[config.mk]
export PLATFORM = ihp-sg13g2
export DESIGN_NAME = per1_mem_master_bridge
export DESIGN_NICKNAME = d
export VERILOG_FILES = /design/src/rtl/per1_mem_master_bridge.sv
export SDC_FILE = /design/constraint.sdc
export NUM_CORES = 1
export LEC_CHECK = 0
export BUFFER_PORTS_ARGS = -buffer_cell sg13g2_buf_2
export CAP_MARGIN = 20
export CELL_PAD_IN_SITES_DETAIL_PLACEMENT = 1
export CELL_PAD_IN_SITES_GLOBAL_PLACEMENT = 2
export CORE_MARGIN = 20
export CORE_UTILIZATION = 36
export CTS_BUF_LIST = sg13g2_buf_16
export CTS_CLUSTER_SIZE = 4
export DETAILED_ROUTE_END_ITERATION = 12
export PLACE_DENSITY = 0.95
export SETUP_SLACK_MARGIN = 0.15
export SYNTH_ARGS = -nofsm -noshare
export SYNTH_HDL_FRONTEND = slang
export SYNTH_SLANG_ARGS = --single-unit
[constraint.sdc]
create_clock -name clk -period 3.1 [get_ports clk]
set_input_delay 0.775 -clock clk [delete_from_list [all_inputs] [get_ports clk]]
set_output_delay 0.775 -clock clk [all_outputs]
set_load 0.03 [all_outputs]
[src/rtl/per1_mem_master_bridge.sv]
// Master-side bridge from the core load/store port to the per1 memory slave:
// alignment check, two-phase strobe/data handshake, load extension and wait timeout.
module per1_mem_master_bridge #(
    parameter int TIMEOUT = 64,
    parameter int CNT_W   = 7
) (
    input  logic        clk,
    input  logic        rst_n,
    input  logic        req_valid,
    output logic        req_ready,
    input  logic        req_we,
    input  logic [15:0] req_addr,
    input  logic [1:0]  req_size,
    input  logic        req_unsigned,
    input  logic [31:0] req_wdata,
    output logic        resp_valid,
    output logic [31:0] resp_rdata,
    output logic        resp_err,
    output logic [15:0] mem_addr,
    output logic [1:0]  mem_size,
    output logic [31:0] mem_wdata,
    output logic        mem_wr_en,
    output logic        mem_rd_en,
    input  logic [31:0] mem_rdata,
    input  logic        mem_slave_ready
);

    localparam logic [1:0] S_IDLE = 2'd0;
    localparam logic [1:0] S_REQ  = 2'd1;
    localparam logic [1:0] S_DATA = 2'd2;
    localparam logic [1:0] S_RESP = 2'd3;

    localparam logic [CNT_W-1:0] CNT_LAST = CNT_W'(TIMEOUT - 1);

    logic [1:0]       r_state;
    logic [15:0]      r_addr;
    logic [1:0]       r_size;
    logic             r_we;
    logic             r_uns;
    logic [31:0]      r_wdata;
    logic [CNT_W-1:0] r_cnt;
    logic [31:0]      r_rdata;
    logic             r_err;

    logic             w_bad;
    logic             w_in_slave;
    logic             w_resp;
    logic             w_timeout;

    function automatic logic [31:0] f_extend(input logic [1:0]  size,
                                             input logic        uns,
                                             input logic [31:0] d);
        case (size)
            2'b00:   f_extend = {{24{~uns & d[7]}}, d[7:0]};
            2'b01:   f_extend = {{16{~uns & d[15]}}, d[15:0]};
            default: f_extend = d;
        endcase
    endfunction

    function automatic logic f_illegal(input logic [1:0] size, input logic [1:0] a);
        case (size)
            2'b00:   f_illegal = 1'b0;
            2'b01:   f_illegal = a[0];
            2'b10:   f_illegal = (a != 2'b00);
            default: f_illegal = 1'b1;
        endcase
    endfunction

    assign w_bad      = f_illegal(req_size, req_addr[1:0]);
    assign w_in_slave = (r_state == S_REQ) || (r_state == S_DATA);
    assign w_resp     = (r_state == S_RESP);
    assign w_timeout  = (r_cnt == CNT_LAST);

    assign req_ready  = (r_state == S_IDLE);
    assign resp_valid = w_resp;
    assign resp_rdata = w_resp ? r_rdata : 32'd0;
    assign resp_err   = w_resp & r_err;

    // Slave-facing fields come straight from the latched request so they stay
    // stable across both phases; the write commits during DATA.
    assign mem_addr   = r_addr;
    assign mem_size   = r_size;
    assign mem_wdata  = r_wdata;
    assign mem_wr_en  = r_we & w_in_slave;
    assign mem_rd_en  = (r_state == S_REQ);

    always_ff @(posedge clk or negedge rst_n) begin
        if (!rst_n) begin
            r_state <= S_IDLE;
            r_addr  <= 16'd0;
            r_size  <= 2'd0;
            r_we    <= 1'b0;
            r_uns   <= 1'b0;
            r_wdata <= 32'd0;
            r_cnt   <= '0;
            r_rdata <= 32'd0;
            r_err   <= 1'b0;
        end else begin
            case (r_state)
                S_IDLE: begin
                    if (req_valid) begin
                        r_addr  <= req_addr;
                        r_size  <= req_size;
                        r_we    <= req_we;
                        r_uns   <= req_unsigned;
                        r_wdata <= req_wdata;
                        r_cnt   <= '0;
                        r_rdata <= 32'd0;
                        r_err   <= w_bad;
                        r_state <= w_bad ? S_RESP : S_REQ;
                    end
                end
                S_REQ: begin
                    if (mem_slave_ready) begin
                        r_cnt   <= '0;
                        r_state <= S_DATA;
                    end else if (w_timeout) begin
                        r_err   <= 1'b1;
                        r_state <= S_RESP;
                    end else begin
                        r_cnt   <= r_cnt + 1'b1;
                    end
                end
                S_DATA: begin
                    if (mem_slave_ready) begin
                        if (!r_we) begin
                            r_rdata <= f_extend(r_size, r_uns, mem_rdata);
                        end
                        r_cnt   <= '0;
                        r_state <= S_RESP;
                    end else if (w_timeout) begin
                        r_err   <= 1'b1;
                        r_state <= S_RESP;
                    end else begin
                        r_cnt   <= r_cnt + 1'b1;
                    end
                end
                S_RESP: begin
                    r_state <= S_IDLE;
                end
                default: begin
                    r_state <= S_IDLE;
                end
            endcase
        end
    end

endmodule

; ---- After elaboration in Yosys (flattened, before gate mapping)
; Cells that the tools add are included.
[classes]
n_addsub = 1
n_eq_ne = 13
n_mux = 21
n_bitwise = 5
n_reduce_logical = 12
[op_table]
columns = operator, n
row1 = two-way mux 32 bit, 4
row2 = case mux 32 bit (2 select lines), 2
row3 = two-way mux 7 bit, 3
row4 = case mux 7 bit (2 select lines), 1
row5 = two-way mux 2 bit, 5
row6 = "!= test 2 bit, second input constant", 4
row7 = case mux 2 bit (4 select lines), 1
row8 = AND reduction 4 bit, 2
row9 = "adder 7 x 1 -> 7 bit, second input constant", 1
row10 = "== test 7 x 6 -> 1 bit, second input constant", 1
row11 = "== test 2 x 1 -> 1 bit, second input constant", 3
row12 = "== test 2 bit, second input constant", 3
row13 = zero test 2 bit, 3
row14 = nonzero test 2 bit, 3
row15 = AND 1 bit, 4
row16 = two-way mux 1 bit, 3
row17 = "!= test 3 bit, second input constant", 1
row18 = case mux 1 bit (3 select lines), 1
row19 = AND reduction 3 bit, 1
row20 = "!= test 2 x 1 -> 1 bit, second input constant", 1
row21 = case mux 1 bit (2 select lines), 1
row22 = AND reduction 2 bit, 1
row23 = OR reduction 2 bit, 1
row24 = logical OR 1 bit, 1
row25 = NOT 1 bit, 1
[word_totals]
ff_bits = 94
input_bits = 88
output_inout_bits = 87
word_cells = 61

; ---- Logic depth before layout (Yosys ltp)
; Gate-level depths: netlist of run 1.
[logic_depth]
ltp_word = 6
ltp_mapped = 7
ltp_nobuf = 4

; ---- Least setup slack after synthesis of run 1
; Ideal clock, no wire load.
[synth_timing]
path_kind = register -> output
from = register r_state[0]
to = output resp_rdata[22]
t_arrival_ps = 884
t_required_ps = 2325
setup_slack_ps = 1441
path_stages_with_launch = 6
n_path_buf = 3
cell_sequence = dfrbpq_1 buf_4 and2_1 buf_1 buf_1 and2_1
[synth_via]
elab_chain_cells = 2
[synth_rtl]
columns = item, line
row1 = from (decl), 35  ; logic [1:0] r_state;
row2 = from (signal assigned), 110  ; r_state <= w_bad ? S_RESP : S_REQ;
row3 = == test 2 bit, 71  ; assign w_resp = (r_state == S_RESP);
row4 = named net resp_valid, 16  ; output logic resp_valid,
row5 = two-way mux 32 bit, 76  ; assign resp_rdata = w_resp ? r_rdata : 32'd0;
row6 = to (decl), 17  ; output logic [31:0] resp_rdata,
; The timed path passes the listed nets, and every way through them passes these cells.

; ---- Worst setup path after layout of run 1
[layout_timing]
from = register r_state[0]
to = output resp_rdata[17]
[layout_via]
elab_chain_cells = 2
[layout_rtl]
columns = item, line
row1 = == test 2 bit, 71
row2 = two-way mux 32 bit, 76
; No other way between the ends.

==> impl_metrics.csv, run 1 <==
group,metric,value,unit
routing,drt_wl_total,18200,um
place,gp_congestion,0.592,
floorplanning,die_w,186,um
cts,htreeDepth,4,
cts,cts_root_buf,"buf_16",
global_routing,track_usage,7.09,%
logic_synthesis,ys_warn_count,1,
routing,viasPerCell,5.74,
timing,worstMarginPinSlew,0.343,ns
setup_path,endpoint_kind,"output port",
place,io_buffer_count,174,
logic_synthesis,synth_seq_area_share,59.9,%
floorplanning,ios,175,
timing,fmax,472,MHz
floorplanning,fp.dieArea,34600,um^2
cts,cts_max_path_buffers,2,
logic_synthesis,syn-cell-area,7680,um^2
routing,detail_route.wl_per_cell,31.2,um
timing,max_slew_margin,86.3,%
routing,drt_iter0_markers,130,
global_routing,grt_pass1_vias,3836,
outcome,violations,"max-fanout violations",
global_routing,grt_max_degree,17,
setup_path,cp-start-kind,"flip-flop",
finish,nets,672,
place,hpwl,15300,um
routing,drt-metal2-wl,9040,um
logic_synthesis,avgSynthCellArea,20.7,um^2
timing,drv_fanout,1,
job,max_cap_violations,0,
finish,mostFrequentLayoutCell,"buf_2",
floorplanning,initial_core_util,37.7,%
finish,drive_gt1_share,33.6,%
global_routing,grt_first_pass_wirelength,27100,um
finish,antenna_cells,0,
logic_synthesis,synth_top_area_cell,"dfrbpq_1",
timing,fin_setup_tns,0,ns
finish,final_cell_mix,"buf_2, dfrbpq_1, mux2_1",
pwr,powerDensity,532,nW/um^2
routing,wl_metal3,8880,um
cts,postCtsSetupRepairBufs,0,
cts,hold_buffers,0,
pwr,p_total,5350,uW
cts,cts_tree,"built",
finish,fin_util,49.3,%
timing,maxSlewViolCount,0,
setup_path,arrival,1.35,ns
finish,syn2layout_area_growth,31.0,%
floorplanning,core,20400,um^2
setup_path,critPathRequiredTime,2.32,ns
timing,fin_skew,0.00446,ns
pwr,leakage,0.666,uW
timing,setup-violations-final,0,
setup_path,critPathKind,"reg -> out",
logic_synthesis,synth.net_count,459,
routing,drtAntennaViolNets,0,
logic_synthesis,synth.distinct_cells,28,
cts,cts_resized,0,
logic_synthesis,synth_top_area_share,59.9,%
hold_path,hold_class,"reg -> reg",
timing,layout_setup_ws,0.979,ns
outcome,outcome,"finished with violations",
logic_synthesis,synth_cells,371,
floorplanning,taps,0,
global_routing,overflow,0,
routing,dr.pass1.iters,4,
pwr,vdd_drop_max,13.2,mV
cts,clk_latency,0.21,ns
place,dp.cells,565,
global_routing,antenna_found_initial,0,
logic_synthesis,ys.flop_type,"dfrbpq_1",
routing,remaining_drc_errors,0,
setup_path,worstPathMaxFanout,7,
logic_synthesis,synthTopCellsByArea,"dfrbpq_1, mux2_1, o21ai_1",
routing,wl_metal4,296,um
cts,cts_buffers,17,
timing,period_needed,2.12,ns
timing,grt_setup_unrepaired,"no",
logic_synthesis,ys_ff_latch,94,
finish,fin_cells,584,
cts,clkSinkCount,94,
routing,num_vias,3353,
timing,finalHoldViolations,0,
floorplanning,die_y,186,um
place,dp_slack,1.14,ns
timing,timing.final.crit_share,68.4,%
floorplanning,row_count,37,
cts,clk_pin_slew,0.03,ns
-- area by class of cell --
class	count	area, um^2
Fill cell	1348	10300
Clock buffer	17	771
Clock inverter	2	10.9
Multi-Input combinational cell	244	2720
Timing Repair Buffer	221	1920
Inverter	6	32.7
Sequential cell	94	4600
-- final timing paths --
path / from / endpoint / slack [ns] / cells after the start
hold reg to reg: r_cnt[6] / r_cnt[6] / 0.27 / 2
setup / recovery: r_state[0] / resp_rdata[17] / 0.98 / 6
hold / removal: r_cnt[6] / r_cnt[6] / 0.27 / 2
setup reg to reg: r_state[1] / r_rdata[23] / 1.49 / 7
min in group asynchronous: rst_n / mem_wdata[12] / 0.79 / 1
max in group asynchronous: rst_n / r_we / 1.55 / 4
-- metal layers --
metal   global-route usage (%)  part of all wire, %  up-vias
Metal1                       -                    -     1774
Metal2                    16.6                   50     1529
Metal3                    12.2                   49       48
Metal4                       0                  1.6        2
Metal5                       0                0.016        -
-- registers in the layout, summed over array words and instances (netlist names) --
signal / cells
mem_size: 2
mem_addr: 16
r_we: 1
r_state: 2
r_rdata: 32
mem_wdata: 32
r_cnt: 7
r_uns: 1
r_err: 1
-- logic make-up (layout without fill, tap and decap cells) --
| group | Yosys count | in the layout | share of synthesized area (%) |
|---|---|---|---|
| AO/OA/AOI/OAI | 89 | 89 | 11.2 |
| XOR/XNOR | 2 | 2 | 0.378 |
| buffers and inverters | 33 | 246 | 4.63 |
| flip-flops | 94 | 94 | 59.9 |
| multiplexers | 53 | 53 | 12.5 |
| AND/OR/NAND/NOR | 100 | 100 | 11.4 |
-- synthesized netlist by cell type, types with 2 or more instances --
cell type / instances
dfrbpq_1: 94
mux2_1: 53
o21ai_1: 40
nand2_1: 38
and2_1: 37
a21oi_1: 34
a21o_1: 10
buf_1: 9
buf_2: 9
inv_1: 6
nor2_1: 6
buf_8: 5
buf_4: 4
nor2b_1: 4
a22oi_1: 3
nor3_1: 3
and4_1: 2
nand2_2: 2
nand3_1: 2
nand3b_1: 2
-- worst max-delay path: stages, from the launching register on --
cell and delay, ns:
dfrbpq_1 0.27, and2_1 0.21, buf_1 0.14, buf_1 0.12, buf_1 0.16, and2_1 0.12, buf_2 0.12
-- through the flow --
| step | cell area [um^2] | hold slack (ns) |
|---|---|---|
| 2_1_floorplan | 7680 | 0.256 |
| 3_3_place_gp | 9280 | 0.268 |
| 3_5_place_dp | 9280 | 0.271 |
| 4_1_cts | 10100 | 0.279 |
| 5_1_grt | 10100 | 0.293 |
| 6_report | 10100 | 0.273 |
-- power breakdown --
part | switching (uW) | internal (uW) | total (uW)
sequential | 212 | 2410 | 2620
clock | 355 | 792 | 1150
combinational | 933 | 652 | 1580
(Power assumes the default switching activity.)
==> run 2: changes to the inputs <==
CORE_UTILIZATION = 30   (was 36)
PLACE_DENSITY = 0.88   (was 0.95)
clock period = 1.7 ns   (was 3.1 ns; I/O delays follow)
==> run 2 against run 1 <==
Effect of this change:
- die area up 16%
- non-clock buffer count is 9 higher
- highest routed layer is now Metal4
- the run still ends with max-fanout violations unresolved
- worst setup slack worse by 0.75 ns
==> impl_metrics.csv, run 2 (synthesis gave the netlist of run 1 again) <==
group,metric,value,unit
routing,wl_metal4,32,um
setup_path,critPathKind,"reg -> out",
floorplanning,ios,175,
floorplanning,die_w,200,um
routing,drt-metal2-wl,9860,um
hold_path,hold_class,"reg -> reg",
routing,top_layer_used,"Metal4",
timing,maxSlewViolCount,0,
routing,drtAntennaViolNets,0,
finish,syn2layout_area_growth,33.0,%
routing,dr.pass1.iters,4,
cts,cts_buffers,17,
routing,num_vias,3425,
cts,clk_latency,0.22,ns
finish,multi_input_area,2730,um^2
timing,worstMarginPinSlew,0.379,ns
setup_path,arrival,1.05,ns
timing,timing.final.crit_share,86.8,%
timing,fin_skew,0.00405,ns
finish,seq_area,4610,um^2
global_routing,grt_pass1_vias,3881,
setup_path,cp-start-kind,"flip-flop",
pwr,p_total,9890,uW
cts,clk_pin_slew,0.03,ns
setup_path,worstPathMaxFanout,8,
setup_path,cpMaxStageDelayCell,"dfrbpq_2",
timing,finalHoldViolations,0,
finish,mostFrequentLayoutCell,"buf_2",
cts,cts_tree,"built",
floorplanning,die_y,200,um
routing,detail_route.wl_per_cell,32.4,um
timing,grt_setup_unrepaired,"no",
setup_path,reg2reg_depth,6,
finish,fill_cells,1675,
routing,wl_metal3,9340,um
routing,drt_iter0_markers,173,
pwr,vdd_drop_max,8.26,mV
setup_path,critPathRequiredTime,1.27,ns
finish,drive_gt1_share,35.9,%
routing,drt_wl_total,19200,um
global_routing,antenna_found_initial,0,
floorplanning,core,24800,um^2
cts,cts_root_buf,"buf_16",
timing,drv_fanout,1,
place,hpwl,16000,um
floorplanning,taps,0,
cts,htreeDepth,4,
timing,max_slew_margin,84.9,%
routing,viasPerCell,5.78,
pwr,leakage,0.933,uW
job,max_cap_violations,0,
hold_path,min_path_cells,2,
finish,nets,681,
timing,fin_setup_tns,0,ns
floorplanning,fp.dieArea,40000,um^2
timing,setup-violations-final,0,
place,gp_congestion,0.573,
cts,cts_max_path_buffers,2,
global_routing,overflow,0,
global_routing,track_usage,6.48,%
setup_path,cpPeakStageDelay,0.23,ns
setup_path,endpoint_kind,"output port",
floorplanning,initial_core_util,31.0,%
finish,final_cell_mix,"buf_2, dfrbpq_1, mux2_1",
pwr,powerDensity,968,nW/um^2
finish,antenna_cells,0,
routing,remaining_drc_errors,0,
global_routing,grt_max_degree,17,
setup_path,crit_chain,"and2_2 -> buf_8 -> buf_1 -> and2_1 -> buf_2",
timing,period_needed,1.48,ns
floorplanning,row_count,41,
timing,holdWs,0.276,ns
place,io_buffer_count,174,
timing,fmax,678,MHz
outcome,outcome,"finished with violations",
outcome,violations,"max-fanout violations",
cts,clkSinkCount,94,
global_routing,grt_first_pass_wirelength,28500,um
-- run 2: report_power, final --
group	total [uW]	internal, uW	switching (uW)
Sequential	4780	4390	389
Combinational	3020	1270	1750
Clock	2090	1440	644
-- run 2: per-layer routing --
metal   up-vias  GRT usage [%]
Metal4        0              0
Metal1     1792              -
Metal5        -              0
Metal3        6           11.0
Metal2     1627           15.3
-- run 2: worst paths after layout --
| check | end | startpoint | slack, ns |
|---|---|---|---|
| setup / recovery | resp_rdata[4] | r_state[1] | 0.22 |
| hold / removal | r_cnt[6] | r_cnt[6] | 0.28 |
| setup reg to reg | r_rdata[10] | r_state[1] | 0.37 |
| hold reg to reg | r_cnt[6] | r_cnt[6] | 0.28 |
| max in group asynchronous | r_cnt[2] | rst_n | 0.77 |
| min in group asynchronous | r_rdata[24] | rst_n | 0.46 |
-- run 2: worst max-delay path, delay by kind of cell, from the launching register on --
family / cells / cell delay [ns]
DFF: 1 / 0.23
buffers and inverters: 3 / 0.32
and+or+nand+nor: 2 / 0.29
-- run 2: final cells by class --
class | instances | share of cell area (%)
repair buffers | 230 | 20.3
inverters | 6 | 0.320
clock inverters | 2 | 0.107
clock buffers | 17 | 7.55
multi-input cells | 244 | 26.7
flip-flops and latches | 94 | 45.1
-- run 2: what timing repair did --
| action | CTS | global route |
|---|---|---|
| gates resized for setup | 3 | 1 |
| pin swaps | 1 | 1 |
| gates cloned | 0 | 0 |
| endpoints found under the hold margin | 0 | 0 |
| hold buffers | 0 | 0 |
| setup endpoints to repair | 22 | 21 |
| setup buffers | 2 | 1 |
-- run 2: stage by stage --
| stage | area, um^2 | instances | util, % | worst slack [ns] |
|---|---|---|---|---|
| after floorplan | 7680 | 371 | - | 0.391 |
| after global placement | 9400 | 570 | 37.9 | 0.378 |
| after detailed placement | 9410 | 571 | 38.0 | 0.211 |
| after CTS | 10200 | 592 | 41.2 | 0.154 |
| after global routing | 10200 | 593 | 41.3 | 0.149 |
| final | 10200 | 593 | 41.3 | 0.225 |
==> run 3: changes to the inputs <==
CTS_BUF_LIST = sg13g2_buf_4 sg13g2_buf_8 sg13g2_buf_16   (was sg13g2_buf_16)
SETUP_SLACK_MARGIN = default   (was 0.15)
==> run 3 against run 2 <==
Effect of this change:
- the run still ends with max-fanout violations unresolved
- non-clock buffer count decreased by 1
- sequential cell count did not move
- routed wire length barely moved
- highest routed layer unchanged
==> impl_metrics.csv, run 3 (synthesis gave the netlist of run 1 again) <==
group,metric,value,unit
outcome,outcome,"finished with violations",
outcome,violations,"max-fanout violations",
cts,cts_buffers,17,
place,gp_congestion,0.573,
floorplanning,taps,0,
setup_path,worstPathMaxFanout,8,
finish,drive_gt1_share,35.8,%
place,dp.cells,571,
timing,timing.final.crit_share,95.4,%
cts,clkSinkCount,94,
cts,clk_latency,0.30,ns
pwr,powerDensity,966,nW/um^2
cts,cts_tree,"built",
routing,num_vias,3414,
finish,mostFrequentLayoutCell,"buf_2",
cts,htreeDepth,4,
finish,antenna_cells,0,
global_routing,antenna_found_initial,0,
finish,final_cell_mix,"buf_2, dfrbpq_1, mux2_1",
setup_path,r2r-start,"r_state[0]",
timing,max_slew_margin,85.2,%
timing,finalHoldViolations,0,
routing,dr.pass1.iters,4,
floorplanning,die_y,200,um
timing,fin_setup_tns,0,ns
cts,clk_pin_slew,0.03,ns
global_routing,overflow,0,
hold_path,min_path_cells,2,
routing,viasPerCell,5.77,
setup_path,rrSetupSlack,0.36,ns
floorplanning,initial_core_util,31.0,%
pwr,p_total,9840,uW
routing,drt_iter0_markers,152,
setup_path,reg2reg_depth,7,
setup_path,path_buf_inv,3,
finish,fin_util,41.1,%
setup_path,critPathRequiredTime,1.27,ns
floorplanning,fp.dieArea,40000,um^2
floorplanning,die_w,200,um
pwr,vdd_drop_max,8.25,mV
hold_path,hold_class,"reg -> reg",
finish,nets,680,
floorplanning,core,24800,um^2
setup_path,crit_chain,"and2_2 -> buf_8 -> buf_1 -> and2_1 -> buf_2",
setup_path,endpoint_kind,"output port",
job,max_cap_violations,0,
global_routing,track_usage,6.47,%
setup_path,arrival,1.20,ns
cts,cts_max_path_buffers,2,
cts,cts_root_buf,"buf_8",
setup_path,cpPeakStageDelay,0.26,ns
timing,worstMarginPinSlew,0.372,ns
timing,maxSlewViolCount,0,
global_routing,grt_first_pass_wirelength,28400,um
global_routing,grt_max_degree,17,
cts,hold_buffers,0,
finish,fin_cells,592,
pwr,leakage,0.935,uW
place,io_buffer_count,174,
setup_path,cpMaxStageDelayCell,"dfrbpq_1",
timing,period_needed,1.62,ns
setup_path,cp-start-kind,"flip-flop",
timing,fmax,617,MHz
finish,syn2layout_area_growth,32.6,%
routing,drtAntennaViolNets,0,
finish,fill_cells,1676,
floorplanning,row_count,41,
timing,setup-violations-final,0,
timing,fin_skew,0.00356,ns
routing,drt_wl_total,19200,um
hold_path,min_from,"r_cnt[6]",
routing,remaining_drc_errors,0,
global_routing,grt_pass1_vias,3875,
hold_path,min_to,"r_cnt[6]",
setup_path,critical_path.top_delay_family,"simple AND/OR/NAND/NOR gates",
timing,drv_fanout,1,
floorplanning,ios,175,
setup_path,critPathKind,"reg -> out",
routing,detail_route.wl_per_cell,32.5,um
setup_path,r2r_end,"r_rdata[24]",
place,hpwl,16000,um
-- run 3: cell types whose count changed in the layout (fill, tap and decap cells not counted) --
cell,delta
buf_8,+1
buf_1,-1
buf_16,-1
dfrbpq_1,+1
dfrbpq_2,-1
-- run 3: per-layer routing --
metal	vias to the layer above	GRT usage [%]	routed length (um)	part of all wire, %
Metal1	1792	-	-	-
Metal2	1607	15.2	9820	51
Metal3	15	11.1	9330	48
Metal4	0	0	94	0.49
Metal5	-	0	0	0
-- run 3: worst max path at each step --
stage | from | to | slack, ns | cells past startpoint
after floorplan | r_state[0] | resp_rdata[22] | 0.39 | 5
after global placement | r_state[0] | resp_rdata[20] | 0.38 | 4
after detailed placement | mem_slave_ready | r_rdata[23] | 0.21 | 8
after CTS | r_state[0] | resp_rdata[24] | 0.04 | 4
after global routing | r_state[0] | resp_rdata[6] | -0.003 | 5
final | r_state[0] | resp_rdata[4] | 0.08 | 5
-- run 3: area by class of cell --
type / count / area [um^2] / share of cell area, %
Multi-Input combinational cell: 244 / 2730 / 26.7
Inverter: 6 / 32.7 / 0.321
Timing Repair Buffer: 229 / 2060 / 20.2
Sequential cell: 94 / 4610 / 45.2
Clock buffer: 17 / 749 / 7.36
Clock inverter: 2 / 10.9 / 0.107
-- run 3: power by group --
part | switching, uW | total, uW | internal (uW)
clock | 640 | 2050 | 1410
combinational | 1740 | 3010 | 1270
sequential | 388 | 4780 | 4390
-- run 3: repair_timing --
| action | 4_1_cts | 5_1_grt |
|---|---|---|
| setup endpoints to repair | 10 | 11 |
| resized for setup | 1 | 2 |
| setup buffers | 0 | 2 |
| gates cloned | 0 | 0 |
-- run 3: through the flow --
stage | setup WS (ns) | hold slack [ns] | instance area, um^2
global route | -0.00328 | 0.285 | 10200
finish | 0.0786 | 0.277 | 10200
detailed placement | 0.211 | 0.273 | 9410
global placement | 0.378 | 0.271 | 9400
CTS | 0.0370 | 0.281 | 10200
floorplan | 0.391 | 0.256 | 7680
-- run 3: worst register-to-register path, stage delays in order (launching register included) --
cell and delay [ns]:
dfrbpq_1 0.26, nor2b_1 0.16, a22oi_1 0.20, buf_4 0.18, buf_8 0.08, buf_1 0.17, nand2_1 0.09, o21ai_1 0.05
